==> src/rtl/cobra_pkg.sv <==
`default_nettype none
// +--------------------------------------------------------------------+
// | cobra_pkg : shared types and default port numbers for the cobra    |
// | bus controller.                          rev 1.0                   |
// +--------------------------------------------------------------------+
package cobra_pkg;

  typedef enum logic [1:0] {REG_RAM, REG_ROM, REG_VRAM} region_e;
  typedef enum logic [1:0] {IDLE, WAIT, HOLD} bus_fsm_e;

  localparam logic [7:0] c_reloc_port = 8'h1F;
  localparam logic [7:0] c_bank_port  = 8'h1E;

endpackage : cobra_pkg
`default_nettype wire

==> src/rtl/cobra_wait_gen.sv <==
`default_nettype none
// +--------------------------------------------------------------------+
// | cobra_wait_gen : holds wait_n low for ws cycles once per access.   |
// |                                          rev 1.0                   |
// +--------------------------------------------------------------------+
module cobra_wait_gen
  import cobra_pkg::*;
(
  input  logic       clk_cpu,
  input  logic       rst_n,
  input  logic       start,
  input  logic       mreq_n,
  input  logic [3:0] ws,
  output logic       wait_n
);

  bus_fsm_e   r_state;
  logic [3:0] r_cnt;
  logic       r_wait_n;

  always_ff @(posedge clk_cpu) begin
    if (!rst_n) begin
      r_state  <= IDLE;
      r_cnt    <= 4'd0;
      r_wait_n <= 1'b1;
    end else begin
      case (r_state)
        IDLE: begin
          if (start && (ws != 4'd0)) begin
            r_cnt    <= ws - 4'd1;
            r_wait_n <= 1'b0;
            r_state  <= WAIT;
          end
        end
        WAIT: begin
          if (r_cnt == 4'd0) begin
            r_wait_n <= 1'b1;
            r_state  <= HOLD;
          end else begin
            r_cnt <= r_cnt - 4'd1;
          end
        end
        // Stay here until the access ends so one access waits only once.
        HOLD: begin
          if (mreq_n) r_state <= IDLE;
        end
        default: begin
          r_wait_n <= 1'b1;
          r_state  <= IDLE;
        end
      endcase
    end
  end

  assign wait_n = r_wait_n;

endmodule : cobra_wait_gen
`default_nettype wire

==> src/rtl/cobra_bus_ctrl.sv <==
`default_nettype none
// +--------------------------------------------------------------------+
// | cobra_bus_ctrl : Z80 bus decode, boot relocation, banked RAM,      |
// | wait states and registered IO write strobes.   rev 1.0             |
// +--------------------------------------------------------------------+
module cobra_bus_ctrl
  import cobra_pkg::*;
#(
  parameter int                ADDR_W     = 16,
  parameter int                DATA_W     = 8,
  parameter logic [ADDR_W-1:0] ROM_BASE   = 16'hC000,
  parameter int                ROM_AW     = 11,
  parameter logic [ADDR_W-1:0] VRAM_BASE  = 16'hF800,
  parameter int                VRAM_AW    = 11,
  parameter logic [ADDR_W-1:0] RELOC_OR   = 16'hC000,
  parameter logic [7:0]        RELOC_PORT = c_reloc_port,
  parameter logic [7:0]        BANK_PORT  = c_bank_port,
  parameter int                BANK_W     = 2,
  parameter logic [ADDR_W-1:0] WIN_BASE   = 16'h8000,
  parameter int                ROM_WS     = 0,
  parameter int                VRAM_WS    = 2
) (
  input  logic                     clk_cpu,
  input  logic                     rst_n,
  input  logic [ADDR_W-1:0]        addr_raw,
  input  logic                     mreq_n,
  input  logic                     iorq_n,
  input  logic                     rd_n,
  input  logic                     wr_n,
  input  logic                     m1_n,
  input  logic [DATA_W-1:0]        cpu_dout,
  output logic [DATA_W-1:0]        cpu_din,
  output logic                     wait_n,
  input  logic [DATA_W-1:0]        rom_di,
  input  logic [DATA_W-1:0]        ram_di,
  input  logic [DATA_W-1:0]        vram_di,
  input  logic [DATA_W-1:0]        io_di,
  output logic [ROM_AW-1:0]        rom_a,
  output logic [ADDR_W+BANK_W-1:0] ram_a,
  output logic [VRAM_AW-1:0]       vram_a,
  output logic [DATA_W-1:0]        mem_do,
  output logic                     ram_w,
  output logic                     vram_w,
  output logic [7:0]               io_port,
  output logic                     io_wr_stb,
  output logic                     io_rd,
  output logic                     reloc_active,
  output logic [BANK_W-1:0]        bank_sel
);

  // Range ends carry one extra bit so regions touching the top of the map compare correctly.
  localparam logic [ADDR_W:0] c_rom_end = {1'b0, ROM_BASE} + (ADDR_W+1)'(2**ROM_AW);
  localparam logic [ADDR_W:0] c_win_end = {1'b0, WIN_BASE} + (ADDR_W+1)'(16384);
  localparam logic [3:0]      c_rom_ws  = 4'(ROM_WS);
  localparam logic [3:0]      c_vram_ws = 4'(VRAM_WS);

  if (ROM_WS > 15 || VRAM_WS > 15 || ROM_WS < 0 || VRAM_WS < 0) begin : g_ws_illegal
    $error("cobra_bus_ctrl: wait-state parameters must be 0..15");
  end

  logic              r_reloc_active;
  logic [BANK_W-1:0] r_bank_sel;
  logic              r_io_wr_stb;
  logic [7:0]        r_io_port;
  logic              r_io_wr_prev;
  logic              r_mreq_n_prev;

  logic [ADDR_W-1:0] w_addr;
  region_e           w_region;
  logic              w_win_hit;
  logic              w_io_cyc;
  logic              w_io_wr;
  logic              w_io_wr_rise;
  logic [3:0]        w_ws;

  assign w_addr    = r_reloc_active ? (addr_raw | RELOC_OR) : addr_raw;
  assign w_win_hit = ({1'b0, w_addr} >= {1'b0, WIN_BASE}) && ({1'b0, w_addr} < c_win_end);

  always_comb begin
    w_region = REG_RAM;
    if (w_addr >= VRAM_BASE)
      w_region = REG_VRAM;
    else if (({1'b0, w_addr} >= {1'b0, ROM_BASE}) && ({1'b0, w_addr} < c_rom_end))
      w_region = REG_ROM;
  end

  always_comb begin
    cpu_din = ram_di;
    w_ws    = 4'd0;
    case (w_region)
      REG_ROM:  begin cpu_din = rom_di;  w_ws = c_rom_ws;  end
      REG_VRAM: begin cpu_din = vram_di; w_ws = c_vram_ws; end
      default:  begin cpu_din = ram_di;  w_ws = 4'd0;      end
    endcase
    if (!iorq_n) cpu_din = io_di;
  end

  assign rom_a  = addr_raw[ROM_AW-1:0];
  assign vram_a = w_addr[VRAM_AW-1:0];
  assign ram_a  = w_win_hit ? {r_bank_sel, w_addr} : {{BANK_W{1'b0}}, w_addr};
  assign mem_do = cpu_dout;
  assign ram_w  = ~mreq_n & ~wr_n & (w_region == REG_RAM);
  assign vram_w = ~mreq_n & ~wr_n & (w_region == REG_VRAM);

  // Interrupt acknowledge also drives IORQ low, but with M1 low; that is never an IO access.
  assign w_io_cyc     = ~iorq_n & m1_n;
  assign io_rd        = w_io_cyc & ~rd_n;
  assign w_io_wr      = w_io_cyc & ~wr_n;
  assign w_io_wr_rise = w_io_wr & ~r_io_wr_prev;

  always_ff @(posedge clk_cpu) begin
    if (!rst_n) begin
      r_reloc_active <= 1'b1;
      r_bank_sel     <= '0;
      r_io_wr_stb    <= 1'b0;
      r_io_port      <= 8'h00;
      r_io_wr_prev   <= 1'b0;
      r_mreq_n_prev  <= 1'b1;
    end else begin
      r_io_wr_prev  <= w_io_wr;
      r_mreq_n_prev <= mreq_n;
      r_io_wr_stb   <= w_io_wr_rise;
      if (w_io_wr_rise) begin
        r_io_port <= addr_raw[7:0];
        if (addr_raw[7:0] == RELOC_PORT) r_reloc_active <= 1'b0;
        if (addr_raw[7:0] == BANK_PORT)  r_bank_sel     <= cpu_dout[BANK_W-1:0];
      end
    end
  end

  assign reloc_active = r_reloc_active;
  assign bank_sel     = r_bank_sel;
  assign io_wr_stb    = r_io_wr_stb;
  assign io_port      = r_io_port;

  cobra_wait_gen u_wait_gen (
    .clk_cpu (clk_cpu),
    .rst_n   (rst_n),
    .start   (~mreq_n & r_mreq_n_prev),
    .mreq_n  (mreq_n),
    .ws      (w_ws),
    .wait_n  (wait_n)
  );

endmodule : cobra_bus_ctrl
`default_nettype wire

==> config.mk <==
export PLATFORM = ihp-sg13g2
export DESIGN_NAME = cobra_bus_ctrl
export DESIGN_NICKNAME = d
export VERILOG_FILES = /design/src/rtl/cobra_pkg.sv /design/src/rtl/cobra_wait_gen.sv /design/src/rtl/cobra_bus_ctrl.sv
export SDC_FILE = /design/constraint.sdc
export NUM_CORES = 1
export LEC_CHECK = 0
export ABC_AREA = 1
export BUFFER_PORTS_ARGS = -buffer_cell sg13g2_buf_2
export CAP_MARGIN = 20
export CORE_UTILIZATION = 47
export CTS_BUF_LIST = sg13g2_buf_8
export DETAILED_ROUTE_END_ITERATION = 12
export GPL_TIMING_DRIVEN = 0
export PLACE_DENSITY_LB_ADDON = 0.05
export SLEW_MARGIN = 5
export SYNTH_ARGS = -nofsm -noshare
export SYNTH_HDL_FRONTEND = slang
export SYNTH_SLANG_ARGS = --single-unit
export TNS_END_PERCENT = 30
==> constraint.sdc <==
create_clock -name clk_cpu -period 1.6 [get_ports clk_cpu]
set_input_delay 0.16 -clock clk_cpu [delete_from_list [all_inputs] [get_ports clk_cpu]]
set_output_delay 0.16 -clock clk_cpu [all_outputs]
set_load 0.01 [all_outputs]
# After elaboration in Yosys (flattened, before gate mapping)
# Cells that the tools add are included.
[totals]
register_bits = 21
output_inout_bits = 72
elab_cells = 70
[classes]
n_addsub = 2
n_lt_le_gt_ge = 5
n_eq_ne = 10
muxes = 17
bitwise_logic = 14
reduce_logical = 13
[ops]
columns = ["operator", "count"]
rows = [
  ["$ge A16 B16 Y1 const B", 3],
  ["$lt A16 B16 Y1 const B", 2],
  ["$mux W18", 1],
  ["$eq A8 B5 Y1 const B", 2],
  ["$mux W16", 1],
  ["$pmux W8 S2", 1],
  ["$mux W2", 5],
  ["$reduce_and A3 Y1", 3],
  ["$and A1 B1 Y1", 8],
  ["$mux W4", 2],
  ["$mux W8", 1],
  ["$pmux W4 S2", 1],
  ["$not A1 Y1", 6],
  ["$pmux W2 S3", 1],
  ["$eq A2 B1 Y1 const B", 2],
  ["$eq A2 B2 Y1 const B", 2],
  ["$logic_not A2 Y1", 2],
  ["$logic_not A4 Y1", 1],
  ["$ne A2 B1 Y1 const B", 2],
  ["$ne A2 B2 Y1 const B", 2],
  ["$reduce_and A2 Y1", 2],
  ["$reduce_bool A4 Y1", 1],
  ["$sub A4 B1 Y4 const B", 1],
  ["$logic_and A1 B1 Y1", 3],
  ["other kinds (4)", 6],
]

# Depth between registers and ports, before layout
# Gate-level depths: netlist (run 1).
[depth]
word_depth = 11
ltp_mapped = 9
mapped_depth_nobuf = 8

# Cells and area by module
# Synthesis (run 1) repeated with hierarchy kept, for this count alone.
[unflattened]
cells_unflattened = 259
hier_area_um2 = 3024.6
[by_module_without_submodules]
columns = ["module", "instances", "cells_each", "area_each_um2", "seq_area_each_um2"]
rows = [
  ["cobra_bus_ctrl", 1, 196, 2186.4, 685.8],
  ["cobra_wait_gen", 1, 63, 838.3, 342.9],
]

# Worst setup path after synthesis (run 1)
# No wires, ideal clock.
[synth_timing]
path_kind = "reg-to-output"
start = "register r_reloc_active, in the netlist reloc_active"
end = "output port cpu_din[6]"
arrival_time_ns = 0.732
t_required_ns = 1.440
slack_ns = 0.708
stages_incl_launch_ff = 7
path_buffers = 0
cell_sequence = "dfrbpq_1 -> a21oi_2 -> nor2_2 -> nor2_2 -> nand2_1 -> nor2b_1 -> nor2_1"
[synth_between]
elab_chain_cells = 8
elab_cells_between_ends = 11
cone_classes = "order compare (3); eq/ne (2); mux (5); reduce/logical (1)"
[synth_lines]
columns = ["element", "line", "source"]
rows = [
  ["start, declared", "cobra_bus_ctrl.sv:61", "logic r_reloc_active;"],
  ["start signal, assigned", "cobra_bus_ctrl.sv:113", "r_reloc_active <= 1'b1;"],
  ["start signal, assigned", "cobra_bus_ctrl.sv:125", "if (addr_raw[7:0] == RELOC_PORT) r_reloc_active <= 1'b0;"],
  ["$mux W16 *", "cobra_bus_ctrl.sv:76", "assign w_addr = r_reloc_active ? (addr_raw | RELOC_OR) : addr_raw;"],
  ["$ge A16 B16 Y1 or $lt A16 B16 Y1 (tied branches)", "cobra_bus_ctrl.sv:83", "else if (({1'b0, w_addr} >= {1'b0, ROM_BASE}) && ({1'b0, w_addr} < c_rom_end))"],
  ["$logic_and A1 B1 Y1", "cobra_bus_ctrl.sv:83", ""],
  ["$mux W1", "cobra_bus_ctrl.sv:83", ""],
  ["$mux W2 *", "cobra_bus_ctrl.sv:81", "if (w_addr >= VRAM_BASE)"],
  ["$eq A2 B2 Y1 or $eq A2 B1 Y1 (tied branches)", "cobra_bus_ctrl.sv:90", "case (w_region)"],
  ["$pmux W8 S2 *", "cobra_bus_ctrl.sv:90", ""],
  ["$mux W8 *", "cobra_bus_ctrl.sv:95", "if (!iorq_n) cpu_din = io_di;"],
  ["end, declared", "cobra_bus_ctrl.sv:32", "output logic [DATA_W-1:0] cpu_din,"],
]
# Mark *: on every way between the ends. The rest lies on a longest branch, timed or not.

# Worst setup path in the final report (run 1)
[layout_timing]
start = "register r_reloc_active, in the netlist reloc_active"
end = "output port cpu_din[1]"
# The elaborated chain is that of the path after synthesis.

==> results of run 1 <==
kinds of logic after synthesis:
group,synth area share
and+or+nand+nor,0.293
buffers and inverters,0.219
DFF,0.362
other,0.00255
AOI/OAI and AO/OA,0.123
flip-flops by register name, indices dropped and copies added (netlist names):
signal / cells
bank_sel: 2
u_wait_gen.wait_n: 1
u_wait_gen.r_state: 2
r_io_wr_prev: 1
u_wait_gen.r_cnt: 4
reloc_active: 1
r_mreq_n_prev: 1
io_port: 8
io_wr_stb: 1
how the worst min path moves through the flow:
stage | endpoint | startpoint | slack [ns]
floorplan | io_port[3]$_SDFFE_PN0P_ | addr_raw[3] | 0.26
global placement | io_port[5]$_SDFFE_PN0P_ | io_port[5]$_SDFFE_PN0P_ | 0.28
detailed placement | io_port[1]$_SDFFE_PN0P_ | io_port[1]$_SDFFE_PN0P_ | 0.28
CTS | io_port[3]$_SDFFE_PN0P_ | addr_raw[3] | 0.21
global route | io_port[6]$_SDFFE_PN0P_ | addr_raw[6] | 0.23
finish | io_port[6]$_SDFFE_PN0P_ | addr_raw[6] | 0.22
cell usage after synthesis (2+ instances only):
master / count
nor4_1: 2
nand2_1: 48
a22oi_1: 3
nor2_2: 2
dfrbpq_1: 21
nor2b_1: 6
nor2_1: 21
nand3_1: 7
buf_8: 2
nand4_1: 3
buf_1: 46
o21ai_1: 13
nand2_2: 2
nor3_2: 2
a21oi_1: 19
nor3_1: 3
inv_1: 30
tightest hold or removal path, stage by stage:
cell	delay [ns]
buf_2	0.07
inv_1	0.04
a21oi_1	0.05
cell type report:
| class | count | area (um2) |
|---|---|---|
| inverter | 32 | 189 |
| tie | 21 | 152 |
| multi-input combinational | 138 | 1180 |
| buffer | 50 | 435 |
| sequential | 21 | 1030 |
| fill | 311 | 1560 |
| timing repair buffer | 129 | 1160 |
| clock buffer | 5 | 118 |
| clock inverter | 3 | 16.3 |
per-layer routing:
| layer | share of wire | global-route usage | vias up |
|---|---|---|---|
| Metal5 | 0 | 0 | - |
| Metal1 | - | - | 1022 |
| Metal2 | 0.52 | 0.197 | 727 |
| Metal3 | 0.46 | 0.136 | 24 |
| Metal4 | 0.016 | 0.00497 | 0 |
cells in the final DEF, fill, tap and decap left out, types with 2 or more instances in the layout:
cell type	n
buf_2	125
buf_1	51
nand2_1	48
inv_1	33
nor2_1	21
dfrbpq_1	21
tiehi	21
a21oi_1	19
o21ai_1	13
nand3_1	7
buf_8	7
nor2b_1	6
a22oi_1	3
nor3_1	3
nand4_1	3
nor3_2	2
nor2_2	2
nor4_1	2
nand2_2	2
per-stage QoR:
step	setup WS, ns	utilization	instances
floorplan	0.708	-	262
CTS	0.275	0.734	399
global placement	0.481	0.704	386
detailed placement	0.241	0.711	391
finish	0.293	0.734	399
global route	0.147	0.734	399
power by group:
part	switching, mW	internal (mW)
clock network	0.144	0.236
registers	0.00579	0.724
logic	0.124	0.129
==> results.json, run 1 <==
{
  "placed_cell_area_um2": 4150,
  "whs_path_depth": 3,
  "core_um2": 5840,
  "antenna_found_initial": 0,
  "syn_inst": 242,
  "r2r-start": "r_io_wr_prev$_SDFF_PN0_",
  "grt_pass1_wl_um": 11600,
  "syn_area_um2": 2840,
  "irDropWorstVdd_uv": 8360,
  "slowest_delay_ns": 0.21,
  "grt_use_total": 0.0824,
  "final_max_slew_viol_count": 0,
  "status": "complete, no violations",
  "fin_crit_ns": 1.31,
  "p_leak_nw": 123,
  "die_height_um": 113,
  "crit_arrival_ns": 1.15,
  "drt-pass1-iter-count": 4,
  "final-hold-violation-count": 0,
  "clk_pin_slew_ns": 0.03,
  "power_density_nw_per_um2": 318,
  "ys_seq_area_frac": 0.362,
  "ant_nets": 0,
  "max-cap-violations": 0,
  "drt-metal2-wl_um": 4040,
  "cts.sinks": 21,
  "crit_path_cell_trace": "a21oi_2, nor2_2, buf_8, buf_1, nand2_1, nand2_1, a21oi_1, a21oi_1, buf_2",
  "cts_tree": "done",
  "io_buffers": 124,
  "grt_pass1_vias": 1862,
  "drcViolationCount": 0,
  "htreeDepth": 2,
  "n_antenna_cell": 0,
  "path_class": "register to output pin",
  "drive_gt1_frac": 0.361,
  "worstReg2RegEnd": "bank_sel[0]$_SDFFE_PN0P_",
  "dpl.hpwl_um": 6690,
  "cts_hold_buf": 0,
  "clk_latency_ns": 0.14,
  "cts_max_path_buffers": 2,
  "maxSlewHeadroom": 0.899,
  "yosysTopAreaCell": "dfrbpq_1",
  "skew_ns": 0.00173,
  "drt_iter0_drc": 90,
  "grt_max_degree": 9,
  "io_pins": 135,
  "design_area_um2": 4290,
  "yosys_warnings": 1,
  "synth.distinct_cells": 29,
  "cpMaxStageDelayCell": "dfrbpq_1",
  "drt_wl_total_um": 7700,
  "vias": 1773,
  "synthFlopType": "dfrbpq_1",
  "cp-endpoint": "cpu_din[1]",
  "via_per_inst": 4.44,
  "crit_buf_inv": 3,
  "synth_area_leaders": "dfrbpq_1 36%, nand2_1 12%, buf_1 12%",
  "rr_worst_depth": 9,
  "tap_cells": 0,
  "start_util": 0.487,
  "wl_metal4_um": 125,
  "tightest_slew_ns": 0.252,
  "place.gp.congestion": 0.561,
  "crit_path_start": "reloc_active$_SDFFE_PN1P_",
  "cts-root-buf": "buf_8",
  "crit_fanout": 8,
  "cts_resized": 0,
  "cts_setup_buffers": 0,
  "metal3_length_um": 3530,
  "hold_path.class": "input port to register",
  "drv_fanout": 0,
  "r2r_slack_ns": 0.42,
  "layout.nets": 461,
  "ys_seq_elements": 21,
  "synth_top_area_frac": 0.362,
  "worstPathRequired_ns": 1.44,
  "fin_crit_sh": 0.817,
  "std_cell_rows": 20,
  "cts_made_buffers": 5,
  "fmax_ghz": 0.765,
  "grt-ovfl-total": 0,
  "power_mw": 1.36,
  "end_kind": "output pin",
  "avgSynthCellArea_um2": 11.8,
  "areaGrowthSynthToFinish_pct": 50.6,
  "wl_per_cell_um": 19.3,
  "crit_family": "buffers and inverters",
  "cp.depth": 9,
  "die_w_um": 113,
  "dieArea_um2": 12700,
  "hold_ws_ns": 0.215,
  "startpoint_type": "register",
  "rsz0062_at_grt": "no",
  "setup-violations-final": 0,
  "setup_tns_ns": 0
}
(Power assumes the default switching activity.)
==> run 2, diff against run 1 <==
Settings changed: CORE_UTILIZATION 47 to 44.
Clock period 1.6 ns to 1.33 ns, I/O delays scaled along.
==> results.json, run 2 (synthesis results as in run 1) <==
{
  "status": "complete, no violations",
  "fmax_ghz": 0.832,
  "cp-endpoint": "cpu_din[0]",
  "final_cell_mix": "126 x buf_2, 54 x buf_1, 48 x nand2_1",
  "power.share.clock": 0.276,
  "skew_ns": 0.00206,
  "power_density_nw_per_um2": 378,
  "worstPathRequired_ns": 1.20,
  "die_height_um": 115,
  "largest_reg_flops": 8,
  "tightest_slew_ns": 0.193,
  "end_kind": "output pin",
  "layout.nets": 465,
  "start_util": 0.472,
  "p_leak_nw": 134,
  "htreeDepth": 2,
  "grt_use_total": 0.0809,
  "antenna_found_initial": 0,
  "cts_max_path_buffers": 2,
  "irDropWorstVdd_uv": 4270,
  "grt_pass1_vias": 1804,
  "netSwitchingPower_mw": 0.323,
  "final-hold-violation-count": 0,
  "std_cell_rows": 20,
  "comb_power_share": 0.187,
  "r2r-start": "u_wait_gen.r_cnt[0]$_SDFFE_PN0P_",
  "drv_fanout": 0,
  "wl_per_cell_um": 19.8,
  "cts.sinks": 21,
  "via_per_inst": 4.50,
  "hold_path.class": "input port to register",
  "core_um2": 6020,
  "swShare": 0.198,
  "drt-pass1-iter-count": 4,
  "worstReg2RegEnd": "u_wait_gen.r_cnt[0]$_SDFFE_PN0P_",
  "r2r_slack_ns": 0.37,
  "design_area_um2": 4320,
  "tap_cells": 0,
  "place.gp.congestion": 0.570,
  "die_w_um": 115,
  "final_max_slew_viol_count": 0,
  "cts_tree": "done",
  "placed_cell_area_um2": 4150,
  "grt_max_degree": 9,
  "pwr-share-seq": 0.538,
  "startpoint_type": "register",
  "clk_latency_ns": 0.14,
  "areaGrowthSynthToFinish_pct": 51.8,
  "cts_made_buffers": 5,
  "rsz0062_at_grt": "no",
  "cts_hold_buf": 0,
  "drt_iter0_drc": 88,
  "setup-violations-final": 0,
  "fin_crit_sh": 0.904,
  "clk_pin_slew_ns": 0.03,
  "crit_arrival_ns": 1.07,
  "ant_nets": 0,
  "path_class": "register to output pin",
  "vias": 1814,
  "grt-ovfl-total": 0,
  "drive_gt1_frac": 0.362,
  "setup_tns_ns": 0,
  "io_pins": 135,
  "crit_path_start": "reloc_active$_SDFFE_PN1P_",
  "drt_wl_total_um": 7990,
  "rr_worst_depth": 7,
  "cts-root-buf": "buf_8",
  "io_buffers": 124,
  "max-cap-violations": 0,
  "drcViolationCount": 0,
  "crit_fanout": 8,
  "power.internal_mw": 1.31,
  "grt_pass1_wl_um": 12200,
  "final_common_cell": "buf_2",
  "fin_crit_ns": 1.20,
  "maxSlewHeadroom": 0.923,
  "n_antenna_cell": 0,
  "dpl.hpwl_um": 7000,
  "hold_ws_ns": 0.191,
  "dieArea_um2": 13300
}
## run 2: worst min path at each step
| stage | to | depth (start not counted) | slack (ns) | startpoint |
|---|---|---|---|---|
| 4_1_cts | io_port[3]$_SDFFE_PN0P_ | 3 | 0.19 | addr_raw[3] |
| 3_5_place_dp | io_port[1]$_SDFFE_PN0P_ | 2 | 0.28 | io_port[1]$_SDFFE_PN0P_ |
| 5_1_grt | io_port[6]$_SDFFE_PN0P_ | 3 | 0.21 | addr_raw[6] |
| 3_3_place_gp | io_port[4]$_SDFFE_PN0P_ | 2 | 0.27 | io_port[4]$_SDFFE_PN0P_ |
| 6_report | io_port[3]$_SDFFE_PN0P_ | 3 | 0.19 | addr_raw[3] |
| 2_1_floorplan | io_port[3]$_SDFFE_PN0P_ | 2 | 0.23 | addr_raw[3] |
## run 2: stage by stage
step           cells  total power [mW]   util  setup WS (ns)
3_3_place_gp     386              1.18  0.683          0.248
5_1_grt          403              1.70  0.717        0.00383
4_1_cts          399              1.64  0.711         0.0172
2_1_floorplan    262              1.03      -          0.465
3_5_place_dp     391              1.19  0.689          0.109
6_report         403              1.63  0.717          0.128
## run 2: layer usage
| layer | wire length, um | GRT usage | up-vias | part of all wire |
|---|---|---|---|---|
| Metal5 | 0 | 0 | - | 0 |
| Metal4 | 168 | 0 | 0 | 0.021 |
| Metal3 | 3320 | 0.121 | 33 | 0.42 |
| Metal2 | 4500 | 0.214 | 754 | 0.56 |
| Metal1 | - | - | 1027 | - |
## run 2: worst max-delay path, stage by stage (launching register included)
cell      delay [ns]
dfrbpq_2        0.20
a21oi_2         0.12
nor2_2          0.10
buf_8           0.09
buf_2           0.11
nand2_1         0.04
nand2_1         0.05
nor2_1          0.07
a22oi_1         0.06
buf_2           0.09
## run 2: power groups by stage
stage	logic, mW	registers [mW]	clock network [mW]
2_1_floorplan	0.143	0.886	0
3_3_place_gp	0.297	0.884	0
3_5_place_dp	0.305	0.885	0
4_1_cts	0.307	0.878	0.459
5_1_grt	0.337	0.879	0.487
6_report	0.305	0.878	0.450
## run 2: timing repair
item | CTS | global route
setup endpoints to repair | 0 | 7
setup buffers | 0 | 4
hold endpoints to repair | 0 | 0
resized for setup | 0 | 2
## run 2: layout make-up
| type | instances | area [um2] |
|---|---|---|
| multi-input cells | 138 | 1180 |
| inverters | 32 | 189 |
| tie cells | 21 | 152 |
| flip-flops and latches | 21 | 1030 |
| clock inverters | 3 | 16.3 |
| repair buffers | 133 | 1190 |
| plain buffers | 50 | 435 |
| clock buffers | 5 | 118 |
| fillers | 320 | 1710 |
==> run 3, diff against run 2 <==
Settings changed: ABC_AREA 1 to not set, CORE_UTILIZATION 44 to 42.
==> results.json, run 3 <==
{
  "status": "complete, no violations",
  "drt_wl_total_um": 7830,
  "grt_pass1_vias": 1805,
  "rsz0062_at_grt": "yes",
  "power.internal_mw": 1.29,
  "path_class": "register to output pin",
  "swShare": 0.191,
  "dp.cells": 350,
  "areaGrowthSynthToFinish_pct": 58.7,
  "placed_cell_area_um2": 3980,
  "wl_per_cell_um": 21.6,
  "ys_top_cells_by_count": "49 x buf_1, 21 x dfrbpq_1, 20 x a21oi_1, 13 x nor2_1, 12 x nand2_1",
  "ant_nets": 0,
  "clk_latency_ns": 0.14,
  "design_area_um2": 4190,
  "dpl.hpwl_um": 6880,
  "drt-pass1-iter-count": 4,
  "power_mw": 1.60,
  "grt-ovfl-total": 0,
  "yosys_warnings": 1,
  "cts_max_path_buffers": 2,
  "p_leak_nw": 131,
  "hold_path.class": "input port to register",
  "largest_reg_flops": 8,
  "worstPathRequired_ns": 1.20,
  "netSwitchingPower_mw": 0.305,
  "core_um2": 5950,
  "via_per_inst": 4.58,
  "final_cell_mix": "126 x buf_2, 59 x buf_1, 21 x tiehi",
  "setup_tns_ns": 0,
  "yosysTopAreaCell": "dfrbpq_1",
  "fin_crit_ns": 1.24,
  "drt_iter0_drc": 48,
  "power.share.clock": 0.281,
  "grt_use_total": 0.0814,
  "vias": 1657,
  "r2r_slack_ns": 0.14,
  "antenna_found_initial": 0,
  "avgSynthCellArea_um2": 13.5,
  "crit_arrival_ns": 1.11,
  "drcViolationCount": 0,
  "synth_area_leaders": "dfrbpq_1 39%, buf_1 13%, a21oi_1 6.9%",
  "start_util": 0.444,
  "n_antenna_cell": 0,
  "tap_cells": 0,
  "htreeDepth": 2,
  "cpMaxStageDelayCell": "dfrbpq_2",
  "std_cell_rows": 20,
  "final_util": 0.704,
  "fin_crit_sh": 0.933,
  "final_max_slew_viol_count": 0,
  "irDropWorstVdd_uv": 4370,
  "end_kind": "output pin",
  "final_common_cell": "buf_2",
  "io_buffers": 124,
  "startpoint_type": "register",
  "syn_area_um2": 2640,
  "comb_power_share": 0.178,
  "io_pins": 135,
  "final-hold-violation-count": 0,
  "cts_made_buffers": 5,
  "grt_pass1_wl_um": 11600,
  "cts.sinks": 21,
  "die_height_um": 114,
  "drv_fanout": 0,
  "layout.nets": 424,
  "synth.distinct_cells": 30,
  "fill_cells": 335,
  "yosysMostFrequentCell": "buf_1",
  "clk_pin_slew_ns": 0.03,
  "fmax_ghz": 0.806,
  "synthFlopType": "dfrbpq_1",
  "max-cap-violations": 0,
  "setup-violations-final": 0,
  "cts_tree": "done",
  "synth_top_area_frac": 0.389,
  "drive_gt1_frac": 0.392,
  "skew_ns": 0.00104,
  "grt_max_degree": 9,
  "final_cells": 362,
  "place.gp.congestion": 0.588,
  "dieArea_um2": 13100,
  "maxSlewHeadroom": 0.860,
  "cts-root-buf": "buf_8",
  "syn_inst": 196,
  "crit_fanout": 8,
  "crit_path_cell_trace": "a21o_1, buf_2, buf_8, o21ai_1, buf_8, a221oi_1, a21oi_1, buf_2",
  "tightest_slew_ns": 0.351,
  "pwr-share-seq": 0.541,
  "ys_seq_area_frac": 0.389,
  "ys_seq_elements": 21,
  "die_w_um": 114,
  "slowest_delay_ns": 0.19,
  "power_density_nw_per_um2": 382
}
run 3: changes by cell type after synthesis, moves of 6 or more:
cell	before	now
a221oi_1	0	8
and2_1	1	7
and3_1	0	10
inv_1	30	6
nand2_1	48	12
nor2_1	21	13
o21ai_1	13	4
run 3: repair_timing:
action | CTS | global route
setup endpoints to repair | 9 | 7
hold buffers | 0 | 0
resized for setup | 7 | 3
pin swaps | 2 | 6
setup buffers | 3 | 3
run 3: critical path, delay by kind of cell (launching register included):
kind	cells	cell delay (ns)
AO/OA/AOI/OAI	4	0.41
buffers and inverters	4	0.37
flip-flops	1	0.19
run 3: cell type report:
class                   count  area (um2)  area share
repair buffers            140        1280       0.306
clock buffers               5         118      0.0281
multi-input cells         116        1160       0.277
plain buffers              50         397      0.0948
clock inverters             3        16.3     0.00390
tie cells                  21         152      0.0364
inverters                   6        32.7     0.00779
flip-flops and latches     21        1030       0.246
run 3: logic make-up after synthesis:
| family | after synthesis | synth area share |
|---|---|---|
| AO/OA/AOI/OAI | 33 | 0.131 |
| buffers and inverters | 58 | 0.168 |
| flip-flops | 21 | 0.389 |
| multiplexers | 2 | 0.0137 |
| other | 1 | 0.00275 |
| AND/OR/NAND/NOR | 81 | 0.295 |
run 3: power by group through the flow:
stage / clock, mW / sequential, mW / combinational, mW
6_report: 0.449 / 0.866 / 0.284
5_1_grt: 0.483 / 0.866 / 0.311
4_1_cts: 0.460 / 0.866 / 0.286
3_5_place_dp: 0 / 0.873 / 0.282
3_3_place_gp: 0 / 0.872 / 0.271
2_1_floorplan: 0 / 0.874 / 0.122
run 3: final timing paths:
path / from / end / cells after the start
max reg2reg: r_io_wr_prev$_SDFF_PN0_ / bank_sel[0]$_SDFFE_PN0P_ / 5
min reg2reg: r_io_wr_prev$_SDFF_PN0_ / io_wr_stb$_SDFF_PN0_ / 1
min: wr_n / r_io_wr_prev$_SDFF_PN0_ / 2
max: reloc_active$_SDFFE_PN1P_ / cpu_din[2] / 8
run 3: per-layer routing:
metal   routed length, um  vias to the layer above  share of wire  track usage
Metal1                  -                      960              -            -
Metal2               4400                      683           0.56        0.200
Metal3               3360                       14           0.43        0.134
Metal4                 57                        0         0.0073            0
Metal5                  0                        -              0            0
run 3: per-stage QoR:
step                      hold slack (ns)  worst slack [ns]
after detailed placement            0.251           -0.0335
after global placement              0.245             0.100
after floorplan                     0.198             0.358
final                               0.150            0.0887
after global routing                0.156          -0.00720
after CTS                           0.149           0.00432
